$ cat config.mk
export PLATFORM = asap7
export DESIGN_NAME = freq_meter_ddfs
export DESIGN_NICKNAME = d
export VERILOG_FILES = /design/src/rtl/freq_ddfs_pkg.sv /design/src/rtl/sync_edge_det.sv /design/src/rtl/freq_meter_ddfs.sv
export SDC_FILE = /design/constraint.sdc
export NUM_CORES = 1
export LEC_CHECK = 0
export BUFFER_PORTS_ARGS = -buffer_cell BUFx2_ASAP7_75t_R
export CAP_MARGIN = 5
export CORE_MARGIN = 1
export CORE_UTILIZATION = 35
export CORNER = WC
export CTS_CLUSTER_DIAMETER = 40
export DETAILED_ROUTE_END_ITERATION = 10
export HOLD_SLACK_MARGIN = 15.0
export SYNTH_ARGS = -nofsm -noshare
export SYNTH_HDL_FRONTEND = slang
export SYNTH_SLANG_ARGS = --single-unit
export TNS_END_PERCENT = 20
$ cat constraint.sdc
# times in ps, capacitances in fF
create_clock -name clk_in -period 1070 [get_ports clk_in]
set_input_delay 107 -clock clk_in [delete_from_list [all_inputs] [get_ports clk_in]]
set_output_delay 107 -clock clk_in [all_outputs]
set_load 2 [all_outputs]
$ cat src/rtl/freq_ddfs_pkg.sv
// Shared types and constants for the gated frequency meter that feeds the DDFS
// range selection: FSM state encoding and the decade thresholds behind range_code.
package freq_ddfs_pkg;

    typedef enum logic [1:0] {
        ST_IDLE = 2'd0,
        ST_GATE = 2'd1,
        ST_DONE = 2'd2
    } meter_state_t;

    localparam int unsigned DECADES = 6;

    // Ascending, so range_code is simply how many thresholds the count reaches.
    localparam logic [63:0] DECADE_TH [0:DECADES-1] = '{
        64'd10,
        64'd100,
        64'd1000,
        64'd10000,
        64'd100000,
        64'd1000000
    };

endpackage

$ cat src/rtl/sync_edge_det.sv
// Two-flop synchroniser for an asynchronous input plus a third flop that turns
// its synchronised rising edges into single-cycle pulses.
module sync_edge_det (
    input  logic clk_in,
    input  logic rst_n,
    input  logic d_async,
    output logic rise_pulse
);

    logic meta_reg;
    logic sync_reg;
    logic prev_reg;

    always_ff @(posedge clk_in) begin
        if (!rst_n) begin
            meta_reg <= 1'b0;
            sync_reg <= 1'b0;
            prev_reg <= 1'b0;
        end else begin
            meta_reg <= d_async;
            sync_reg <= meta_reg;
            prev_reg <= sync_reg;
        end
    end

    assign rise_pulse = sync_reg & ~prev_reg;

endmodule

$ cat src/rtl/freq_meter_ddfs.sv
// Gated frequency meter: counts sig_in rising edges over GATE_CYCLES clocks and
// reports count, decade code and saturation. Define FREQ_METER_CONT_EN for back-to-back gates.
module freq_meter_ddfs
    import freq_ddfs_pkg::*;
#(
    parameter int GATE_CYCLES = 1000000,
    parameter int CNT_W       = 20
) (
    input  logic             clk_in,
    input  logic             rst_n,
    input  logic             sig_in,
    input  logic             start,
    output logic             busy,
    output logic             meas_valid,
    output logic [CNT_W-1:0] freq_count,
    output logic [2:0]       range_code,
    output logic             overflow
);

    localparam int GATE_W = (GATE_CYCLES > 2) ? $clog2(GATE_CYCLES) : 1;
    localparam logic [GATE_W-1:0] GATE_LOAD = GATE_W'(GATE_CYCLES - 1);
    localparam logic [CNT_W-1:0]  CNT_MAX   = '1;

    meter_state_t      state_reg, state_next;
    logic [GATE_W-1:0] gate_cnt_reg, gate_cnt_next;
    logic [CNT_W-1:0]  edge_cnt_reg, edge_cnt_next;
    logic              ovf_reg, ovf_next;
    logic              latch;

    logic [CNT_W-1:0]  freq_count_reg;
    logic [2:0]        range_code_reg, range_next;
    logic              overflow_reg;
    logic              meas_valid_reg;

    logic              rise;
    logic [DECADES-1:0] reached;

    sync_edge_det u_sync (
        .clk_in     (clk_in),
        .rst_n      (rst_n),
        .d_async    (sig_in),
        .rise_pulse (rise)
    );

    always_comb begin
        state_next    = state_reg;
        gate_cnt_next = gate_cnt_reg;
        edge_cnt_next = edge_cnt_reg;
        ovf_next      = ovf_reg;
        latch         = 1'b0;
        case (state_reg)
            ST_IDLE: begin
                if (start) begin
                    state_next    = ST_GATE;
                    gate_cnt_next = GATE_LOAD;
                    edge_cnt_next = '0;
                    ovf_next      = 1'b0;
                end
            end
            ST_GATE: begin
                gate_cnt_next = gate_cnt_reg - 1'b1;
                if (rise) begin
                    if (edge_cnt_reg == CNT_MAX) begin
                        ovf_next = 1'b1;
                    end else begin
                        edge_cnt_next = edge_cnt_reg + 1'b1;
                    end
                end
                // The final gate cycle's edge is already folded into edge_cnt_next.
                if (gate_cnt_reg == '0) begin
                    state_next = ST_DONE;
                    latch      = 1'b1;
                end
            end
            ST_DONE: begin
`ifdef FREQ_METER_CONT_EN
                state_next    = ST_GATE;
                gate_cnt_next = GATE_LOAD;
                edge_cnt_next = '0;
                ovf_next      = 1'b0;
`else
                state_next    = ST_IDLE;
`endif
            end
            default: begin
                state_next = ST_IDLE;
            end
        endcase
    end

    generate
        for (genvar gi = 0; gi < DECADES; gi++) begin : g_decade
            assign reached[gi] = (64'(edge_cnt_next) >= DECADE_TH[gi]);
        end
    endgenerate

    always_comb begin
        range_next = '0;
        for (int i = 0; i < DECADES; i++) begin
            range_next = range_next + 3'(reached[i]);
        end
    end

    always_ff @(posedge clk_in) begin
        if (!rst_n) begin
            state_reg    <= ST_IDLE;
            gate_cnt_reg <= '0;
            edge_cnt_reg <= '0;
            ovf_reg      <= 1'b0;
        end else begin
            state_reg    <= state_next;
            gate_cnt_reg <= gate_cnt_next;
            edge_cnt_reg <= edge_cnt_next;
            ovf_reg      <= ovf_next;
        end
    end

    // Results are captured on entry to DONE so they are valid alongside meas_valid.
    always_ff @(posedge clk_in) begin
        if (!rst_n) begin
            freq_count_reg <= '0;
            range_code_reg <= '0;
            overflow_reg   <= 1'b0;
            meas_valid_reg <= 1'b0;
        end else begin
            meas_valid_reg <= latch;
            if (latch) begin
                freq_count_reg <= edge_cnt_next;
                range_code_reg <= range_next;
                overflow_reg   <= ovf_next;
            end
        end
    end

    assign busy       = (state_reg != ST_IDLE);
    assign meas_valid = meas_valid_reg;
    assign freq_count = freq_count_reg;
    assign range_code = range_code_reg;
    assign overflow   = overflow_reg;

endmodule

==> results of run 1 <==
[logic make-up after synthesis]
family,synth area share [%]
simple gates,29.6
xor+xnor,1.85
flops,34.2
buf+inv,10.4
compound gates,23.9
[critical path, cell delays in order (launching register included)]
cell and delay, ps:
DFFHQNx1_ASAP7_75t_R 115, OR5x1_ASAP7_75t_R 115, NOR3x1_ASAP7_75t_R 91, NOR2x1_ASAP7_75t_R 54
OA211x2_ASAP7_75t_R 75, OR3x1_ASAP7_75t_R 55, OR5x1_ASAP7_75t_R 64, OA211x2_ASAP7_75t_R 60
OA211x2_ASAP7_75t_R 60, AO211x2_ASAP7_75t_R 37
[per-layer routing]
| metal | global-route usage, % | vias to the layer above | share of wire [%] |
|---|---|---|---|
| M1 | - | 1672 | - |
| M2 | 14.9 | 2281 | 43 |
| M3 | 12.2 | 157 | 47 |
| M4 | 1.88 | 40 | 6.6 |
| M5 | 2.21 | 0 | 3.0 |
| M6 | 0 | 0 | 0 |
| M7 | 0 | - | 0 |
[placed cells by master, fill, tap and decap left out, types with 3 or more instances in the layout]
| cell type | count |
|---|---|
| AOI21x1_ASAP7_75t_R | 9 |
| AO21x1_ASAP7_75t_R | 14 |
| AND3x1_ASAP7_75t_R | 23 |
| AOI211x1_ASAP7_75t_R | 9 |
| NOR2x1_ASAP7_75t_R | 28 |
| NAND2x1_ASAP7_75t_R | 19 |
| OR2x2_ASAP7_75t_R | 17 |
| BUFx2_ASAP7_75t_R | 36 |
| AND4x1_ASAP7_75t_R | 13 |
| AO32x1_ASAP7_75t_R | 4 |
| NAND3x1_ASAP7_75t_R | 4 |
| OAI21x1_ASAP7_75t_R | 16 |
| OR5x1_ASAP7_75t_R | 12 |
| OA21x2_ASAP7_75t_R | 22 |
| OR4x1_ASAP7_75t_R | 12 |
| INVx3_ASAP7_75t_R | 3 |
| AND2x2_ASAP7_75t_R | 32 |
| OR3x1_ASAP7_75t_R | 16 |
| NOR3x1_ASAP7_75t_R | 5 |
| INVx1_ASAP7_75t_R | 44 |
| BUFx4_ASAP7_75t_R | 9 |
| OA211x2_ASAP7_75t_R | 36 |
| DFFHQNx1_ASAP7_75t_R | 71 |
| AND5x1_ASAP7_75t_R | 3 |
| XNOR2x2_ASAP7_75t_R | 6 |
[path summary, 6_finish.rpt]
check / startpoint / end / slack [ps] / cells after the start
setup reg to reg: edge_cnt_reg[11] / range_code[0] / 338 / 9
hold / removal: sig_in / u_sync.meta_reg / 42 / 2
hold reg to reg: u_sync.meta_reg / u_sync.sync_reg / 76 / 1
setup / recovery: edge_cnt_reg[11] / range_code[0] / 338 / 9
[power by group]
group	leakage [nW]	internal (mW)	switching [mW]
sequential	184	0.0649	0.00242
combinational	601	0.00876	0.00940
clock	20.6	0.0156	0.0200
total	806	0.0892	0.0318
[through the flow]
stage	hold slack, ps	setup slack [ps]	cells
floorplan	71.7	371	486
global placement	80.3	354	560
detailed placement	79.9	349	560
CTS	36.8	343	574
global route	32.5	322	574
finish	41.5	338	574
[final cells by class]
cell class	instances	area, sq um
Inverter	46	2.07
Tap cell	96	2.80
Fill cell	848	107
Clock buffer	13	1.25
Sequential cell	71	20.7
Multi-Input combinational cell	314	33.5
Clock inverter	1	0.0729
Timing Repair Buffer	33	2.41
==> results.md, run 1 <==
- Once the floorplan was initialized, standard cells occupied a little over a third of the core.
- The number of buffers inserted for hold repair after clock tree synthesis is 0.
- The number of endpoints with negative hold slack in the final report is 0.
- The fraction of final layout cells sized beyond drive strength 1 is roughly 36%.
- The first TritonRoute pass finished after 4 iterations.
- The total overflow reported by the global router is 0.
- The die outline height is roughly 15 um.
- The placement row count is 48.
- The die covers 230 sq um.
- By area the synthesized netlist is led by DFFHQNx1_ASAP7_75t_R (34%), OA211x2_ASAP7_75t_R (6.9%), BUFx2_ASAP7_75t_R (5.7%), AND2x2_ASAP7_75t_R (4.6%), NOR2x1_ASAP7_75t_R (4.0%).
- Setup repair after global routing left no endpoint under its margin.
- STA puts the critical path data arrival time at about 820 ps.
- The tree built by TritonCTS fans out to 71 sinks.
- The element type at the critical path end is a flop.
- In this run the static leakage power is a little over 800 nW.
- The synthesized netlist cell count is between 400 and 500.
- Entering global routing, the biggest net connects 36 pins.
- The number of antenna diodes in the final layout is 0.
- The number of global-route vias before repair was about 3800.
- The number of top-level pins is 30.
- The clock root buffer is BUFx4_ASAP7_75t_R.
- The global-route wire length before repair is 1890 um.
- The clock tree buffer depth is 2.
- Post-CTS repair changed the size of 0 cells.
- The clock-pin slew reported for the worst setup and hold paths after clock tree synthesis is around 32 ps.
- The setup TNS after final layout is 0 ps.
- The cell type contributing the most total cell area after synthesis is DFFHQNx1_ASAP7_75t_R.
- The detailed-placement wirelength estimate is between 800 and 900 um.
- The final weighted congestion in routability-driven placement is approximately 0.54.
- The class of the most critical hold timing path is primary input to flop.
- Synthesis inferred about 70 register bits.
- The M3 wire length is approximately 550 um.
- The final period utilization is approximately two thirds.
- TritonCTS built the clock tree.
- After synthesis, the mean cell area works out to about 0.12 sq um.
- Headroom to the max-slew limit came out at between 30% and 40%.
- The power per cell area is roughly 1900 nW/um^2.
- The worst IR drop on VDD is 0.525 mV.
- Among all flip-flop cells after synthesis, the most frequent one is DFFHQNx1_ASAP7_75t_R.
- The core region is about 170 sq um.
- For the pin with the worst max-slew slack, the measured transition is roughly 220 ps.
- The final layout contains 479 nets.
- For this run, design rule violations remaining after detail routing come to 0.
- The run finished with clean final reports.
- The combined global-route utilization of all metal layers is under 10%.
- Buffers inserted during clock tree synthesis total 9.
- Power comes to about 0.12 mW.
- STA puts the critical path data required time at 1158 ps.
- The post-synthesis to final-layout area growth is 3.78%.
- The insertion delay to the later sink of the worst-skew pair is just over 90 ps.
- The type of the worst setup path is flop to flop.
- The die is between 15 and 20 um wide.
- The count of nets left with antenna violations once routing finished came out at 0.
- For this run, the top clock speed supported by timing is between 1 and 1.5 GHz.
- The number of max-capacitance violations reported is 0.
- In the post-synthesis netlist, the cell with the most instances is DFFHQNx1_ASAP7_75t_R.
- STA classifies the critical path startpoint as a flop.
- The count of pins over their slew limit is 0.
- After the first detailed-routing iteration, the DRC count stood at between 100 and 150.
- After clock tree synthesis, the setup repair step added 0 buffers.
- The largest fanout on the critical path is 12.
- The total detailed-routing wirelength is between 1000 and 1500 um.
- After detailed routing, the average wire length per cell comes to between 2 and 2.5 um.
- In this run the cell area measured after placement is around 61 sq um.
- The synthesized netlist net count is 490.
- Summing all non-filler instances in the final layout gives an area of between 60 and 70 sq um.
- The count of synthesis-stage warnings from yosys is 1.
- The H-tree was split into 3 levels.
- Between clock sinks in the finished design, the worst skew comes to approximately 5.6 ps.
- Wire segments on M4 add up to 77 um in the final route.
- The count of buffers added on input and output ports is 29.
- Dividing the detail-routed via count by the number of cells gives 7.23.
- The sequential cell area fraction in the yosys report is around 34%.
- The time the final worst path needs with I/O delays and setup is roughly 730 ps.
- The post-route M2 wirelength is just under 500 um.
- The synthesized area is 60.5 sq um.
- The commonest cells after synthesis are DFFHQNx1_ASAP7_75t_R (71), BUFx2_ASAP7_75t_R (47), INVx1_ASAP7_75t_R (44), OA211x2_ASAP7_75t_R (36), AND2x2_ASAP7_75t_R (32).
- Setup violations remaining at the end of the flow were counted as 0.
- The number of distinct library cell variants in the gate-level netlist after synthesis is 36.
- The area share of the largest cell type after synthesis is about a third.
- The share of synthesized registers carrying an async set or reset is 0%.
- The final route contains just over 4000 vias.
- Measured on the finished design, the core utilization comes to between 30% and 40%.
(Power assumes the default switching activity.)
==> inputs of run 2 (changes only) <==
Clock period 1070 ps to 650 ps, I/O delays scaled along.
==> results.md, run 2 (synthesis gave the netlist of run 1 again) <==
- The length in cells of the worst reg-to-reg path is 10 (+1).
- The clock-pin slew reported for the worst setup and hold paths after clock tree synthesis came to 34 ps (+2 ps).
- The pre-CTS setup slack is 6.56 ps (-343 ps).
- The placement row count was 48 (unchanged).
- The largest net degree at the start of global routing is 38 (+5.6%).
- The number of endpoints with negative hold slack in the final report was 0 (unchanged).
- The time the final worst path needs with I/O delays and setup is 653 ps (-78.9 ps).
- The worst hold-check slack is 23.9 ps (-17.6 ps).
- The total overflow reported by the global router is 0 (unchanged).
- The type of the worst setup path is flop to flop.
- The required time of the worst setup path is 739 ps (-419 ps).
- The combined global-route utilization of all metal layers is 6.94% (+0.55 points).
- The number of clock buffers inserted by TritonCTS came to 9 (unchanged).
- The area of all placed cells without fillers is 67.3 sq um (+7.1%).
- The highest-delay cell along the critical path is OR5x1_ASAP7_75t_R.
- The slew of the pin with the lowest slew margin is 191 ps (-27.3 ps).
- The number of global-route vias before repair came to 4154 (+8.1%).
- The class of the most critical hold timing path is primary input to flop.
- The initial detailed-routing violation count is 113 (unchanged).
- STA classifies the critical path endpoint as a flop.
- The clock root buffer is BUFx4_ASAP7_75t_R.
- The run finished, with violations left.
- The horizontal die dimension is 15.2 um (unchanged).
- The largest stage delay on the critical path came to 99 ps (-16 ps).
- The die outline height came to 15.2 um (unchanged).
- The total design power is 0.217 mW (+78%).
- The average vias per placed instance came to 7.08 (-2.1%).
- The number of top-level pins was 30 (unchanged).
- The number of cells on the worst hold path is 3 (+1).
- The level count of the clock H-tree is 3 (unchanged).
- The total via count after detailed routing is 4454 (+7.3%).
- The highest clock rate is 1.53 GHz (+12%).
- The fraction of final layout cells sized beyond drive strength 1 is 42.8% (+6.6 points).
- The data arrival time at the worst-slack endpoint is 743 ps (-78 ps).
- The checks that failed: negative setup slack.
- Setup repair after global routing could not meet its margin everywhere.
- The total detailed-routing wirelength came to 1260 um (+8.2%).
- The die area is 230 sq um (unchanged).
- The final weighted congestion in routability-driven placement came to 0.557 (+2.7%).
- Among cell families on the critical path, the largest total delay comes from simple AND/OR/NAND/NOR gates.
- The worst clock skew on the final layout is 6.54 ps (+0.947 ps).
- The top cell types in the final layout, fill and taps aside, are BUFx2_ASAP7_75t_R (85), DFFHQNx1_ASAP7_75t_R (71), INVx1_ASAP7_75t_R (44).
- The global-route wire length before repair is 2030 um (+7.6%).
- The detailed-route wire length per cell is 2.00 um (-1.3%).
- The power per cell area is 3220 nW/um^2 (+66%).
- The final net count is 533 (+11%).
- The startpoint class of the critical path is a flop.
- The clock tree buffer depth is 2 (unchanged).
- The insertion delay to the later sink of the worst-skew pair is 93 ps (about the same).
- The number of max-capacitance violations reported came to 0 (unchanged).
- The number of antenna-violating nets in the routed design is 0 (unchanged).
- The number of antenna repair diodes was 0 (unchanged).
- The footprint of the multi-input gates was 33.5 sq um (unchanged).
- The final period utilization is 101% (+32 points).
- The placed cell area was 65.4 sq um (+6.3%).
- The detailed-placement wirelength estimate is 941 um (+13%).
- The register cell area after layout was 20.7 sq um (unchanged).
- The library cell used most frequently in the layout, excluding fill and tap cells, is BUFx2_ASAP7_75t_R.
- The number of search-and-repair iterations in the first detailed-routing pass was 4 (unchanged).
- The count of pins over their slew limit is 0 (unchanged).
- The depth of the critical timing path with buffers and inverters included is 10 (+1).
- The max-slew headroom at the worst pin is 40.2% (+8.5 points).
- The leakage power of the design is 903 nW (+12%).
- TritonCTS built the clock tree.
- The area inside the core boundary is 170 sq um (unchanged).
- From synthesis to final layout, the design area changed by 11.2%.
- The initial cell density of the core is 35.6% (unchanged).
- The largest fanout on the critical path is 5 (-7).
- The residual DRC count came to 0 (unchanged).
- The worst IR drop on VDD was 1.01 mV (+92%).
- Walking the worst path, the cells encountered are OR5x1 -> OR5x1 -> BUFx3 -> OR3x1 -> OR3x1 -> OA21x2 -> OR5x1 -> OA211x2 -> OA211x2 -> AO211x2.
- The worst setup slack after layout is -3.49 ps (-341 ps).
- The worst path buffer plus inverter count is 1 (+1).
- The number of fill cells is 836 (-1.4%).
- The number of input and output port buffers inserted came to 29 (unchanged).
- By instance count, the cell type seen most on the critical path is OR5x1_ASAP7_75t_R.
- The count of endpoints failing setup in the final report is 1 (+1).
- The clock sink count is 71 (unchanged).
-- run 2: cell count changes in the layout (fill, tap and decap cells not counted), sizes merged --
cell  delta
INV      +1
BUF     +54
-- run 2: repair_timing --
| item | in CTS | in global routing |
|---|---|---|
| hold buffers | 1 | 0 |
| endpoints found under the setup margin | 1 | 2 |
| setup buffers | 0 | 1 |
| endpoints found under the hold margin | 1 | 0 |
| pin swaps | 0 | 1 |
| gates resized for setup | 0 | 1 |
-- run 2: worst reg2reg max path, delay by kind of cell (launching register included) --
family	cells	stage delay, ps
compound gates	4	187
flops	1	84
simple gates	5	341
buf+inv	1	38
-- run 2: per-layer routing --
metal	wire length, um	vias to the layer above	global-route usage [%]
M3	608	214	13.8
M5	32	0	2.10
M1	-	1781	-
M2	522	2424	15.8
M7	0	-	0
M6	0	0	0
M4	91	35	2.04
-- run 2: layout make-up --
cell class,instances,share of cell area (%)
flip-flops and latches,71,30.8
clock inverters,2,0.217
clock buffers,13,2.40
repair buffers,87,9.59
inverters,46,3.08
multi-input cells,314,49.8
well taps,96,4.16
-- run 2: final timing paths --
check             startpoint              end  slack [ps]
min                   sig_in  u_sync.meta_reg          24
min reg2reg  u_sync.meta_reg  u_sync.sync_reg          77
max          edge_cnt_reg[7]    range_code[0]          -3
max reg2reg  edge_cnt_reg[7]    range_code[0]          -3
-- run 2: power by group --
part / leakage [nW] / internal, mW / switching [mW]
Clock: 30.6 / 0.0370 / 0.0352
Sequential: 184 / 0.107 / 0.00329
Combinational: 688 / 0.0161 / 0.0174
-- run 2: through the flow --
stage | std cells | TNS [ps] | util [%]
finish | 629 | -3.49 | 39.6
global route | 629 | -31.3 | 39.6
floorplan | 486 | -76.1 | -
detailed placement | 612 | 0 | 38.5
CTS | 628 | -1.54 | 39.5
global placement | 612 | 0 | 38.5
==> inputs of run 3 (changes only) <==
Settings changed: SETUP_SLACK_MARGIN from default to 40.0.
==> results.md, run 3 (synthesis gave the netlist of run 1 again) <==
- The run finished, with violations left.
- The final reports fail on negative setup slack.
- The power per cell area is 3210 nW/um^2 (-0.11%).
- The number of endpoints with negative hold slack in the final report came to 0 (unchanged).
- The startpoint of the tightest hold check path is sig_in.
- The total overflow reported by the global router came to 0 (unchanged).
- The average vias per placed instance is 7.08 (about the same).
- The detailed-placement wirelength estimate is 941 um (unchanged).
- The initial detailed-routing violation count is 113 (unchanged).
- The leakage power of the design is 907 nW (+0.49%).
- The placement row count is 48 (unchanged).
- The number of top-level pins is 30 (unchanged).
- The wire length on M4 was 95 um (+4.4%).
- The time the final worst path needs with I/O delays and setup is 654 ps (+0.828 ps).
- The post-route M2 wirelength is 522 um (unchanged).
- The initial cell density of the core was 35.6% (unchanged).
- The worst register-to-register path begins at edge_cnt_reg[7].
- The level count of the clock H-tree came to 3 (unchanged).
- The number of antenna-violating nets in the routed design is 0 (unchanged).
- The worst register-to-register path ends at range_code[0].
- The top cell types in the final layout, fill and taps aside, are BUFx2_ASAP7_75t_R (84), DFFHQNx1_ASAP7_75t_R (71), INVx1_ASAP7_75t_R (44).
- The pre-CTS setup slack is 6.56 ps (unchanged).
- The die area is 230 sq um (unchanged).
- The number of cells on the worst hold path is 3 (unchanged).
- Compared with the post-synthesis result, the final layout area differs by 11.4%.
- The total design power was 0.217 mW (about the same).
- The number of global-route vias before repair is 4154 (unchanged).
- The total via count after detailed routing is 4451 (-0.067%).
- The count of pins over their slew limit is 0 (unchanged).
- The register share of total power is 50.9% (about the same).
- The CTS tree is done.
- The global-route wire length before repair is 2030 um (+0.15%).
- The residual DRC count came to 0 (unchanged).
- The class of the most critical hold timing path is primary input to flop.
- The internal cell power is 0.160 mW (+0.13%).
- The horizontal die dimension was 15.2 um (unchanged).
- The clock sink count is 71 (unchanged).
- The number of fill cells was 840 (+0.48%).
- The area inside the core boundary is 170 sq um (unchanged).
- The destination of the worst hold path is u_sync.meta_reg.
- The largest net degree at the start of global routing was 38 (unchanged).
- The number of max-capacitance violations reported is 0 (unchanged).
- The share of total power in the clock network was 33.3% (about the same).
- The worst clock skew on the final layout is 6.36 ps (-0.176 ps).
- The number of search-and-repair iterations in the first detailed-routing pass is 3 (-1).
- The worst setup slack after layout was -4.32 ps (-0.828 ps).
- The total detailed-routing wirelength is 1260 um (+0.24%).
- The number of antenna repair diodes is 0 (unchanged).
- The clock tree buffer depth is 2 (unchanged).
- The startpoint class of the critical path is a flop.
- The M3 wire length is 608 um (unchanged).
- The fraction of final layout cells sized beyond drive strength 1 was 43.2% (+0.38 points).
- The final period utilization is 101% (+0.13 points).
- The largest fanout on the critical path is 5 (unchanged).
- The required time of the worst setup path is 739 ps (about the same).
- Leaving out fill and tap cells, the most frequent cell in the layout is BUFx2_ASAP7_75t_R.
- The number of input and output port buffers inserted is 29 (unchanged).
- The clock-pin slew reported for the worst setup and hold paths after clock tree synthesis is 34 ps (about the same).
- The slew of the pin with the lowest slew margin is 192 ps (+0.932 ps).
- The worst IR drop on VDD came to 1.01 mV (about the same).
- The die outline height is 15.2 um (unchanged).
- The logic gate share of total power is 15.8% (about the same).
- The data arrival time at the worst-slack endpoint came to 743 ps (about the same).
- The final weighted congestion in routability-driven placement is 0.557 (unchanged).
- The max-slew headroom at the worst pin was 39.9% (-0.29 points).
- The flop-to-flop setup slack was -4 ps (about the same).
- The final net count came to 533 (unchanged).
- The highest clock rate is 1.53 GHz (-0.13%).
- STA classifies the critical path endpoint as a flop.
- The type of the worst setup path is flop to flop.
- The length in cells of the worst reg-to-reg path is 10 (unchanged).
- The switching fraction of total power is 25.7% (-0.071 points).
- In this run the clock root is driven by a BUFx4_ASAP7_75t_R.
- The worst hold-check slack came to 24.2 ps (+0.342 ps).
- The detailed-route wire length per cell is 2.00 um (+0.24%).
- The combined global-route utilization of all metal layers came to 6.94% (about the same).
- The insertion delay to the later sink of the worst-skew pair is 94 ps (about the same).
- Setup repair after global routing could not meet its margin everywhere.
- The power dissipated by switching net loads came to 0.0557 mW (-0.24%).
- The number of clock buffers inserted by TritonCTS is 9 (unchanged).
- The count of endpoints failing setup in the final report is 1 (unchanged).
run 3: area by class of cell:
type	instances	area (sq um)	share of cell area [%]
inverter	46	2.07	3.07
tap	96	2.80	4.15
multi-input combinational	314	33.6	49.8
clock inverter	2	0.146	0.216
timing repair buffer	87	6.47	9.60
sequential	71	20.7	30.7
clock buffer	13	1.62	2.40
run 3: routing by layer:
layer | up-vias | global-route usage (%) | part of all wire, %
M7 | - | 0 | 0
M6 | 0 | 0 | 0
M5 | 0 | 2.10 | 2.5
M4 | 33 | 2.04 | 7.6
M3 | 203 | 13.8 | 48
M2 | 2434 | 15.8 | 41
M1 | 1781 | - | -
run 3: stage by stage:
step / std cells / setup TNS, ps / util (%) / instance area, sq um
6_report: 629 / -4.32 / 39.6 / 67.4
5_1_grt: 629 / -26.3 / 39.6 / 67.4
4_1_cts: 628 / -1.54 / 39.5 / 67.3
3_5_place_dp: 612 / 0 / 38.5 / 65.4
3_3_place_gp: 612 / 0 / 38.5 / 65.4
2_1_floorplan: 486 / -76.1 / - / 60.5
run 3: power by group through the flow:
| stage | Sequential, mW | Combinational, mW | Clock [mW] |
|---|---|---|---|
| after floorplan | 0.114 | 0.0293 | 0 |
| after global placement | 0.114 | 0.0336 | 0 |
| after detailed placement | 0.114 | 0.0340 | 0 |
| after CTS | 0.110 | 0.0342 | 0.0731 |
| after global routing | 0.110 | 0.0360 | 0.0770 |
| final | 0.110 | 0.0343 | 0.0722 |
run 3: how the worst max path moves through the flow:
stage,start,end,slack (ps)
after floorplan,edge_cnt_reg[3],range_code[0],-39
after global placement,edge_cnt_reg[7],range_code[0],12
after detailed placement,edge_cnt_reg[7],range_code[0],7
after CTS,edge_cnt_reg[7],range_code[0],-2
after global routing,edge_cnt_reg[7],range_code[0],-18
final,edge_cnt_reg[7],range_code[0],-4
run 3: worst max-delay path: stages, from the launching register on:
cell and delay [ps]:
DFFHQNx1_ASAP7_75t_R 84, OR5x1_ASAP7_75t_R 99, OR5x1_ASAP7_75t_R 76, BUFx3_ASAP7_75t_R 38
OR3x1_ASAP7_75t_R 47, OR3x1_ASAP7_75t_R 46, OA21x2_ASAP7_75t_R 31, OR5x1_ASAP7_75t_R 72
OA211x2_ASAP7_75t_R 60, OA211x2_ASAP7_75t_R 60, AO211x2_ASAP7_75t_R 37
run 3: what timing repair did:
| item | in CTS | in global routing |
|---|---|---|
| hold buffers | 1 | 0 |
| pin swaps | 0 | 1 |
| endpoints found under the setup margin | 5 | 6 |
| gates resized for setup | 2 | 3 |
| setup buffers | 0 | 1 |
| endpoints found under the hold margin | 1 | 0 |
